<file path="src/rtl/fetch_stage.sv">
// RV32I instruction fetch stage and IF/ID pipeline register.
// Owns the PC, drives a req/valid instruction-memory port and feeds opcode to control.
module fetch_stage #(
    parameter int unsigned     XLEN      = 32,
    parameter logic [XLEN-1:0] RESET_PC  = 32'h0000_0000,
    parameter logic [XLEN-1:0] NOP_INSTR = 32'h0000_0013
) (
    input  logic            clk,
    input  logic            rst_n,
    input  logic            stall,
    input  logic            flush,
    input  logic            branch_taken,
    input  logic [XLEN-1:0] branch_target,
    output logic            imem_req,
    output logic [XLEN-1:0] imem_addr,
    input  logic [XLEN-1:0] imem_rdata,
    input  logic            imem_valid,
    output logic [XLEN-1:0] if_id_pc,
    output logic [XLEN-1:0] if_id_instr,
    output logic            if_id_valid,
    output logic [6:0]      opcode
);

    typedef enum logic [1:0] {
        S_FETCH = 2'd0,
        S_HOLD  = 2'd1,
        S_DRAIN = 2'd2
    } state_e;

    typedef struct packed {
        logic [XLEN-1:0] pc;
        logic [XLEN-1:0] instr;
        logic            valid;
    } ifid_t;

    state_e          state_q, state_d;
    logic [XLEN-1:0] pc_q, pc_d;
    logic [XLEN-1:0] redir_q, redir_d;
    logic [XLEN-1:0] skid_q, skid_d;
    logic [XLEN-1:0] skid_pc_q, skid_pc_d;
    logic            req_q, req_d;
    ifid_t           ifid_q, ifid_d;

    logic [XLEN-1:0] tgt;
    logic [XLEN-1:0] pc_inc;
    logic            rsp;

    // Low target bits are masked rather than sliced so the whole port is consumed.
    assign tgt    = branch_target & ~XLEN'(3);
    assign pc_inc = pc_q + XLEN'(4);
    // A response only counts if a request is actually outstanding.
    assign rsp    = imem_valid && req_q;

    always_comb begin
        state_d   = state_q;
        pc_d      = pc_q;
        redir_d   = redir_q;
        skid_d    = skid_q;
        skid_pc_d = skid_pc_q;
        ifid_d    = ifid_q;

        case (state_q)
            S_FETCH: begin
                if (branch_taken) begin
                    ifid_d.valid = 1'b0;
                    ifid_d.instr = NOP_INSTR;
                    // With a fetch in flight the address must stay put until it returns.
                    if (rsp || !req_q) begin
                        pc_d = tgt;
                    end else begin
                        redir_d = tgt;
                        state_d = S_DRAIN;
                    end
                end else if (flush) begin
                    ifid_d.valid = 1'b0;
                    ifid_d.instr = NOP_INSTR;
                    if (rsp) pc_d = pc_inc;
                end else if (stall) begin
                    if (rsp) begin
                        skid_d    = imem_rdata;
                        skid_pc_d = pc_q;
                        state_d   = S_HOLD;
                    end
                end else if (rsp) begin
                    ifid_d.instr = imem_rdata;
                    ifid_d.pc    = pc_q;
                    ifid_d.valid = 1'b1;
                    pc_d         = pc_inc;
                end
            end

            S_HOLD: begin
                if (branch_taken) begin
                    ifid_d.valid = 1'b0;
                    ifid_d.instr = NOP_INSTR;
                    pc_d         = tgt;
                    state_d      = S_FETCH;
                end else if (flush) begin
                    ifid_d.valid = 1'b0;
                    ifid_d.instr = NOP_INSTR;
                    pc_d         = pc_inc;
                    state_d      = S_FETCH;
                end else if (!stall) begin
                    ifid_d.instr = skid_q;
                    ifid_d.pc    = skid_pc_q;
                    ifid_d.valid = 1'b1;
                    pc_d         = pc_inc;
                    state_d      = S_FETCH;
                end
            end

            S_DRAIN: begin
                if (imem_valid) begin
                    pc_d    = branch_taken ? tgt : redir_q;
                    state_d = S_FETCH;
                end else if (branch_taken) begin
                    redir_d = tgt;
                end
            end

            default: begin
                state_d = S_FETCH;
            end
        endcase

        req_d = (state_d != S_HOLD);
    end

    always_ff @(posedge clk or negedge rst_n) begin
        if (!rst_n) begin
            state_q      <= S_FETCH;
            pc_q         <= RESET_PC;
            redir_q      <= '0;
            skid_q       <= '0;
            skid_pc_q    <= '0;
            req_q        <= 1'b0;
            ifid_q.pc    <= '0;
            ifid_q.instr <= NOP_INSTR;
            ifid_q.valid <= 1'b0;
        end else begin
            state_q   <= state_d;
            pc_q      <= pc_d;
            redir_q   <= redir_d;
            skid_q    <= skid_d;
            skid_pc_q <= skid_pc_d;
            req_q     <= req_d;
            ifid_q    <= ifid_d;
        end
    end

    // In DRAIN the PC is left at the outstanding address, so it doubles as imem_addr.
    assign imem_req    = req_q;
    assign imem_addr   = pc_q;
    assign if_id_pc    = ifid_q.pc;
    assign if_id_instr = ifid_q.instr;
    assign if_id_valid = ifid_q.valid;
    assign opcode      = ifid_q.instr[6:0];

endmodule
</file>
<file path="config.mk">
export PLATFORM = asap7
export DESIGN_NAME = fetch_stage
export DESIGN_NICKNAME = d
export VERILOG_FILES = /design/src/rtl/fetch_stage.sv
export SDC_FILE = /design/constraint.sdc
export NUM_CORES = 1
export LEC_CHECK = 0
export ABC_AREA = 1
export BUFFER_PORTS_ARGS = -buffer_cell BUFx2_ASAP7_75t_R
export CAP_MARGIN = 20
export CORE_ASPECT_RATIO = 0.5
export CORE_MARGIN = 0.75
export CORE_UTILIZATION = 55
export CORNER = BC
export CTS_BUF_LIST = BUFx16f_ASAP7_75t_R
export DETAILED_ROUTE_END_ITERATION = 6
export GPL_TIMING_DRIVEN = 0
export PLACE_DENSITY = 0.78
export SLEW_MARGIN = 20
export SYNTH_ARGS = -nofsm -noshare
export SYNTH_HDL_FRONTEND = slang
export SYNTH_SLANG_ARGS = --single-unit
</file>
<file path="constraint.sdc">
# times in ps, capacitances in fF
create_clock -name clk -period 520 [get_ports clk]
set_clock_uncertainty 15 [all_clocks]
set_input_delay 52 -clock clk [delete_from_list [all_inputs] [get_ports clk]]
set_output_delay 52 -clock clk [all_outputs]
set_load 10 [all_outputs]
</file>
After elaboration in Yosys (flattened, before gate mapping):

Index checks and enable logic that the tools add are counted.

* bitwise gates (word level): 2
* mux-type cells: 37
* reductions and logical operators: 12
* add/subtract/negate cells: 1
* eq/ne operators: 18

Operators with widths (number)
* 32-bit 2-to-1 mux: 17
* 65-bit 2-to-1 mux: 3
* 33-bit 2-to-1 mux: 4
* 65-bit one-hot mux with 2 select lines: 1
* 32-bit one-hot mux with 3 select lines: 1
* 32-bit one-hot mux with 2 select lines: 1
* 32-bit by 3-bit adder with 32-bit output, second input constant: 1
* 2-bit inequality test, second input constant: 11
* 2-bit 2-to-1 mux: 9
* 4-bit inequality test, second input constant: 3
* 5-bit AND reduction: 2
* 4-bit AND reduction: 2
* 8-bit AND reduction: 1
* 2-bit one-hot mux with 3 select lines: 1
* 2-bit nonzero test: 2
* 3-bit inequality test, second input constant: 1
* 3-bit nonzero test: 1
* 2-bit by 1-bit equality test with 1-bit output, second input constant: 1
* 2-bit equality test, second input constant: 1
* 2-bit logical NOT: 1
* 2-bit by 1-bit inequality test with 1-bit output, second input constant: 1
* 1-bit NOT: 2
* 1-bit logical AND: 1
* 1-bit logical NOT: 1
* 1-bit logical OR: 1

* bits in registers: 196
* input port bits: 70
* output and inout port bits: 105
* logic and storage cells: 79

Depth between registers and ports, before layout:

Gate-level depths: netlist of run 1.

* word-level depth: 7
* gate-level depth with buffers: 10
* depth with buffers taken out: 9

Worst setup path after synthesis of run 1:

OpenSTA, ideal clock, no wires.

* path kind: register to register
* start: reg req_q, in the netlist imem_req
* end: reg pc_q[30], in the netlist imem_addr[30]
* setup time: 15.0 ps
* path buffers: 2
* stages on the path, launching flop included: 10
* arrival time: 190.7 ps
* clock period less this slack: 220.8 ps
* slack: 299.2 ps
* required time: 490.0 ps
* path through: DFFASRHQNx1 > INVx2 > NAND2x2 > AND3x1 > NOR2x2 > NAND2x2 > BUFx6f > BUFx6f > NOR2x1 > AOI21x1

* cells in the longest elaborated chain, start to end: 6
* elaborated cells between the ends (all ways): 10
* classes of those cells: eq/ne: 1; mux: 5; reduce/logical: 4

Ends and longest elaborated chain
* from (decl): line 41 `logic req_q, req_d;`
* from (signal assigned): line 146 `req_q <= req_d;`
* 1-bit logical AND: line 52 `assign rsp = imem_valid && req_q;`
* 32-bit 2-to-1 mux (4 in a row)
* 32-bit one-hot mux with 3 select lines
* to (signal assigned): line 142 `pc_q <= pc_d;`
* to (decl): line 37 `logic [XLEN-1:0] pc_q, pc_d;`

Several ways; a longest one is shown, not always the timed one. The select of a mux whose other input is x is not followed.
A chain may end at the register's enable or synchronous reset.

Worst setup path in the final report of run 1:

* start: reg state_q[0]
* end: reg pc_q[17], in the netlist imem_addr[17]

* cells in the longest elaborated chain, start to end: 3
* elaborated cells between the ends (all ways): 10
* classes of those cells: eq/ne: 6; mux: 1; reduce/logical: 3

Ends and longest elaborated chain
* from (decl): line 36 `state_e state_q, state_d;`
* from (signal assigned): line 141 `state_q <= state_d;`
* 2-bit by 1-bit equality test with 1-bit output, or another cell as far along: line 62 `case (state_q)`
* 4-bit inequality test (no line), or another cell as far along
* 5-bit AND reduction (no line)

Several ways; a longest one is shown, not always the timed one.

==> impl_metrics.py, run 1 <==
metrics = {
    "clocking": {
        "clockRootBuffer": "BUFx16f",
        "cts_resized": 0,
        "clkTransAtPathRegs_ps": 12,
        "clock_latency_ps": 51,
        "cts.htree.levels": 4,
        "cts.sinks": 196,
        "cts_buffer_depth": 2,
        "postCtsSetupBuffers": 0,
        "cts_buffers": 17,
        "cts_tree": "done",
    },
    "routing": {
        "drc": 0,
        "vias_per_cell": 6.886,
        "vias": 11620,
        "wl_per_cell_um": 2.012,
        "drtIter0Drc": 233,
        "antenna_left": 0,
        "first_pass_iters": 4,
        "totalWireLength_mm": 3.394,
    },
    "grt": {
        "grt_pass1_vias": 10800,
        "grt_max_degree": 71,
        "grtUsageTotal": 0.1232,
        "grt_first_pass_wirelength_mm": 5.375,
        "overflow": 0,
    },
    "die": {
        "fp.dieH_um": 13.47,
        "pin_count": 175,
        "dieArea_um2": 342.5,
        "fp-row-count": 44,
        "die_width_um": 25.43,
        "initial_core_util": 0.5543,
        "core_um2": 284.2,
    },
    "synthesis": {
        "synthCells": 1173,
        "synth_top_area_frac": 0.4717,
        "yosys_warnings": 1,
        "yosysTopAreaCell": "DFFASRHQNx1",
        "synth_most_common_cell": "DFFASRHQNx1",
        "ys_seq_area_frac": 0.4717,
        "syn_area_per_cell_um2": 0.1343,
        "ys_top_cells_by_count": "DFFASRHQNx1 (196), NOR2x1 (188), INVx1 (185), AO21x1 (172), NAND2x1 (92)",
        "netlist_area_um2": 157.5,
        "synth-main-ff-cell": "DFFASRHQNx1",
        "synth.distinct_cells": 33,
        "netlist_top_cells_area": "DFFASRHQNx1 (47%), NOR2x1 (10%), AO21x1 (9.6%)",
        "synth_seq_cells": 196,
        "async_reset_ff_frac": 1.000,
    },
    "worst_setup_path": {
        "cp_max_fo": 10,
        "cp-start-kind": "flop",
        "cp.arrival_ps": 261,
        "reg2reg_depth": 10,
        "crit_start": "state_q[0]",
        "rrSetupSlack_ps": 274,
        "cp.depth": 10,
        "r2r-start": "state_q[0]",
        "crit_chain": "INVx2 -> NOR2x2 -> NOR2x2 -> INVx2 -> OA21x2 -> NAND2x2 -> BUFx6f -> BUFx6f -> OAI21x1 -> OAI21x1",
        "endpoint": "imem_addr[17]",
        "critPathSlowestCell": "DFFASRHQNx1",
        "end_kind": "flop",
        "critical_path_class": "reg2reg",
        "path_delay_family": "buffers and inverters",
        "r2r-end": "imem_addr[17]",
        "crit_required_ps": 535,
        "max_stage_delay_ps": 55,
        "cp.buffers_inverters": 4,
    },
    "timing": {
        "setup_slack_ps": 274.2,
        "relSlewSlack": 0.4609,
        "finalSetupTns_ps": 0,
        "tightest_slew_ps": 172.5,
        "final-setup-viol-count": 0,
        "rsz0062_at_grt": "false",
        "drv_slew": 0,
        "post-route-period-util": 0.4726,
        "hold_viol": 0,
        "finalCriticalPeriod_ps": 245.8,
        "max_freq_mhz": 4069,
    },
    "place": {
        "dpl.hpwl_mm": 2.593,
        "io_buffer_count": 172,
        "dp_slack_ps": 267.2,
        "dpl_cell_area_um2": 181.8,
        "gp_congestion": 0.5934,
    },
    "status": {
        "status": "finished clean",
    },
    "power": {
        "power_leakage_nw": 89.92,
        "peakVddDrop_uv": 3884,
        "p_total_w": 0.002462,
        "power_density_nw_per_um2": 12880,
    },
    "min_path": {
        "min_path_type": "in2reg",
    },
    "layout": {
        "fin_area_um2": 191.2,
        "syn_to_final_growth_pct": 21.38,
        "n_fill_cell": 1494,
        "final_layout_size_suffix_gt1_frac": 0.2470,
        "nNetsFinal": 1656,
        "diodes": 0,
    },
    "job": {
        "cap_violations": 0,
    },
}
==> area by class of cell <==
class                           count  area [um^2]  area share
Sequential cell                   196        74.30      0.3886
Multi-Input combinational cell    708        68.64      0.3590
Timing Repair Buffer              199        15.05     0.07869
Tie cell                          196        8.573     0.04484
Inverter                          192        8.500     0.04446
Buffer                             76        6.036     0.03157
Clock buffer                       17        5.453     0.02852
Tap cell                           88        2.566     0.01342
Clock inverter                     15        2.085     0.01090
==> placed cells by master (no fill, tap or decap), types with 2 or more instances in the layout <==
cell type / Yosys / routed
NOR2x1: 188 / 188
AOI22x1: 14 / 14
INVx5: 0 / 8
CKINVDCx5p33: 0 / 2
INVx1: 185 / 185
AO22x1: 50 / 50
AND3x1: 48 / 48
DFFASRHQNx1: 196 / 196
BUFx3: 11 / 11
AO21x1: 172 / 172
BUFx2: 60 / 256
NAND3x1: 9 / 9
AO221x1: 2 / 2
OAI22x1: 2 / 2
OA21x2: 41 / 41
INVx2: 7 / 9
AOI21x1: 16 / 16
OAI21x1: 26 / 26
BUFx6f: 4 / 4
AND2x2: 25 / 25
BUFx16f: 0 / 19
OR5x1: 2 / 2
NAND2x2: 3 / 3
TIEHIx1: 1 / 196
NOR2x2: 5 / 5
NAND2x1: 92 / 92
OR2x2: 5 / 5
==> layer usage <==
layer  share of wire  routed length [um]  global-route usage  up-vias
M1                 -                   -                   -     4360
M2              0.36                1220              0.2952     6282
M3              0.49                1675              0.2477      814
M4              0.11                 377             0.02691      160
M5             0.035                 120             0.03396        0
M6                 0                   0                   0        0
M7                 0                   0                   0        -
==> report_power, final <==
| part | switching [W] | internal [W] |
|---|---|---|
| Clock | 0.000257 | 0.000319 |
| Sequential | 0.000125 | 0.000728 |
| Combinational | 0.000668 | 0.000365 |
==> per-stage QoR <==
stage	hold slack [ps]	utilization	cells
after floorplan	11.21	-	1368
after global placement	23.23	0.6374	1628
after detailed placement	23.70	0.6399	1630
after CTS	0.3490	0.6718	1683
after global routing	0.03960	0.6728	1687
final	1.408	0.6728	1687
==> repair_timing <==
item / in CTS / in global routing
endpoints found under the hold margin: 21 / 5
hold buffers: 21 / 4
endpoints found under the setup margin: 0 / 0
==> sequential cells by signal, summed over array words and instances (netlist names) <==
name and flops:
if_id_instr 32, if_id_pc 32, if_id_valid 1, imem_addr 32, imem_req 1, redir_q 32
skid_pc_q 32, skid_q 32, state_q 2
==> logic make-up (layout without fill, tap and decap cells) <==
| family | after synthesis | count (layout) | share of synthesized area |
|---|---|---|---|
| XOR/XNOR | 1 | 1 | 0.001018 |
| flip-flops | 196 | 196 | 0.4717 |
| buffers and inverters | 268 | 499 | 0.09228 |
| other | 1 | 196 | 0.0002777 |
| AO/OA/AOI/OAI | 326 | 326 | 0.2146 |
| AND/OR/NAND/NOR | 381 | 381 | 0.2201 |
==> worst register-to-register path: stages (launching register included) <==
cell	delay (ps)
DFFASRHQNx1	55
INVx2	18
NOR2x2	13
NOR2x2	14
INVx2	16
OA21x2	24
NAND2x2	14
BUFx6f	19
BUFx6f	21
OAI21x1	13
OAI21x1	7
==> how the worst min path moves through the flow <==
stage                            from             end  slack [ps]  cells past startpoint
global placement          if_id_valid     if_id_valid          23                      1
CTS                 branch_target[17]     redir_q[17]         0.3                      2
global route         branch_target[6]      redir_q[6]        0.04                      2
finish               branch_target[6]      redir_q[6]           1                      2
detailed placement        if_id_valid     if_id_valid          24                      1
floorplan                       rst_n  if_id_instr[0]          11                      0
Power figures use the tool's default switching activity.
==> run 2, diff against run 1 <==
- clock period: 520 -> 250 ps (I/O delays scaled with it)
==> run 2 against run 1 <==
Design area rose by 5.5%. Maximum frequency rose by 1.2%. Sequential share of layout area fell by 2.0 points. Global-route usage rose by 0.69 points. Core utilization rose by 3.7 points. Largest power group unchanged.
==> impl_metrics.py, run 2 (same netlist as run 1, synthesis figures left out) <==
metrics = {
    "worst_setup_path": {
        "crit_required_ps": 266,
        "cp-start-kind": "flop",
        "cp.arrival_ps": 259,
        "end_kind": "flop",
        "rrSetupSlack_ps": 7,
        "critical_path_class": "reg2reg",
        "cp_max_fo": 10,
    },
    "routing": {
        "antenna_left": 0,
        "dr_wl_m4_um": 393,
        "drc": 0,
        "first_pass_iters": 5,
        "totalWireLength_mm": 3.575,
        "wl_m2_mm": 1.263,
        "wl_per_cell_um": 1.952,
        "drtIter0Drc": 205,
        "vias_per_cell": 6.795,
        "vias": 12440,
        "wl_m3_mm": 1.786,
    },
    "layout": {
        "n_fill_cell": 1425,
        "final_core_util": 0.7098,
        "fin_area_um2": 201.7,
        "nNetsFinal": 1800,
        "final_layout_size_suffix_gt1_frac": 0.3092,
        "final_common_cell": "BUFx2",
        "syn_to_final_growth_pct": 28.06,
        "layout_common_cells": "BUFx2 (398), DFFASRHQNx1 (196), TIEHIx1 (196), NOR2x1 (188), INVx1 (185)",
        "diodes": 0,
    },
    "power": {
        "power_leakage_nw": 96.52,
        "power_density_nw_per_um2": 25980,
        "peakVddDrop_uv": 8123,
    },
    "place": {
        "gp_congestion": 0.5934,
        "dpl.hpwl_mm": 2.593,
        "io_buffer_count": 172,
        "dpl_cell_area_um2": 181.8,
        "dp_slack_ps": 13.00,
    },
    "timing": {
        "max_freq_mhz": 4119,
        "drv_slew": 0,
        "final-setup-viol-count": 0,
        "setup_slack_ps": 7.207,
        "hold_viol": 0,
        "rsz0062_at_grt": "false",
        "post-route-period-util": 0.9712,
        "tightest_slew_ps": 245.7,
        "relSlewSlack": 0.2323,
        "finalCriticalPeriod_ps": 242.8,
    },
    "clocking": {
        "cts.sinks": 196,
        "cts_tree": "done",
        "clock_latency_ps": 52,
        "cts_buffers": 17,
        "cts_resized": 0,
        "cts_buffer_depth": 2,
        "clkTransAtPathRegs_ps": 11,
        "cts.htree.levels": 4,
        "clockRootBuffer": "BUFx16f",
    },
    "grt": {
        "grt_max_degree": 69,
        "overflow": 0,
        "grt_pass1_vias": 11510,
        "grt_first_pass_wirelength_mm": 5.700,
        "grtUsageTotal": 0.1302,
    },
    "die": {
        "pin_count": 175,
        "fp.dieH_um": 13.47,
        "core_um2": 284.2,
        "die_width_um": 25.43,
        "initial_core_util": 0.5543,
        "dieArea_um2": 342.5,
        "fp-row-count": 44,
    },
    "status": {
        "status": "finished clean",
    },
    "job": {
        "cap_violations": 0,
    },
    "min_path": {
        "min_path_type": "in2reg",
    },
}
-- run 2: changes by cell type in the layout (fill, tap and decap cells not counted), sizes merged --
cell  delta
BUF    +144
-- run 2: metal layers --
| metal | part of all wire | up-vias | track usage |
|---|---|---|---|
| M1 | - | 4648 | - |
| M5 | 0.036 | 2 | 0.03493 |
| M3 | 0.50 | 871 | 0.2680 |
| M4 | 0.11 | 169 | 0.02872 |
| M7 | 0 | - | 0 |
| M6 | 0 | 0 | 0 |
| M2 | 0.35 | 6751 | 0.3048 |
-- run 2: power breakdown --
group / total, W / switching (W) / internal [W]
sequential: 0.00178 / 0.000259 / 0.00152
clock: 0.00120 / 0.000537 / 0.000664
combinational: 0.00226 / 0.00142 / 0.000842
-- run 2: through the flow --
step | hold slack (ps) | setup TNS [ps] | std cells | total power [W]
global route | 1.104 | 0 | 1831 | 0.005384
CTS | 0.1558 | 0 | 1829 | 0.005232
finish | 2.147 | 0 | 1831 | 0.005241
global placement | 23.23 | -5829 | 1628 | 0.003907
detailed placement | 23.70 | 0 | 1630 | 0.003925
floorplan | -15.79 | 0 | 1368 | 0.003523
-- run 2: area by class of cell --
type                       instances  area [um^2]  area share
multi-input combinational        708        68.64      0.3403
sequential                       196        74.30      0.3683
inverter                         192        8.500     0.04214
timing repair buffer             343        25.57      0.1268
tap                               88        2.566     0.01272
tie                              196        8.573     0.04250
clock inverter                    15        2.085     0.01034
clock buffer                      17        5.453     0.02703
buffer                            76        6.036     0.02992
-- run 2: worst paths after layout --
| kind | depth (start not counted) | endpoint | startpoint |
|---|---|---|---|
| hold reg to reg | 1 | if_id_valid | if_id_valid |
| min in group asynchronous | 5 | skid_q[29] | rst_n |
| max in group asynchronous | 5 | if_id_pc[23] | rst_n |
| hold / removal | 5 | imem_addr[10] | branch_target[10] |
| setup reg to reg | 10 | imem_addr[17] | state_q[0] |
| setup / recovery | 10 | imem_addr[17] | state_q[0] |
-- run 2: what timing repair did --
| action | 4_1_cts | 5_1_grt |
|---|---|---|
| hold buffers | 167 | 0 |
| endpoints found under the setup margin | 0 | 33 |
| hold endpoints to repair | 194 | 0 |
| setup buffers | 0 | 2 |
-- run 2: worst max-delay path, cell delays in order, from the launching register on --
cell and delay [ps]:
DFFASRHQNx1 55, INVx2 17, NOR2x2 12, NOR2x2 12, INVx2 15, OA21x2 23
NAND2x2 14, BUFx6f 19, BUFx6f 19, OAI21x1 11, OAI21x1 7
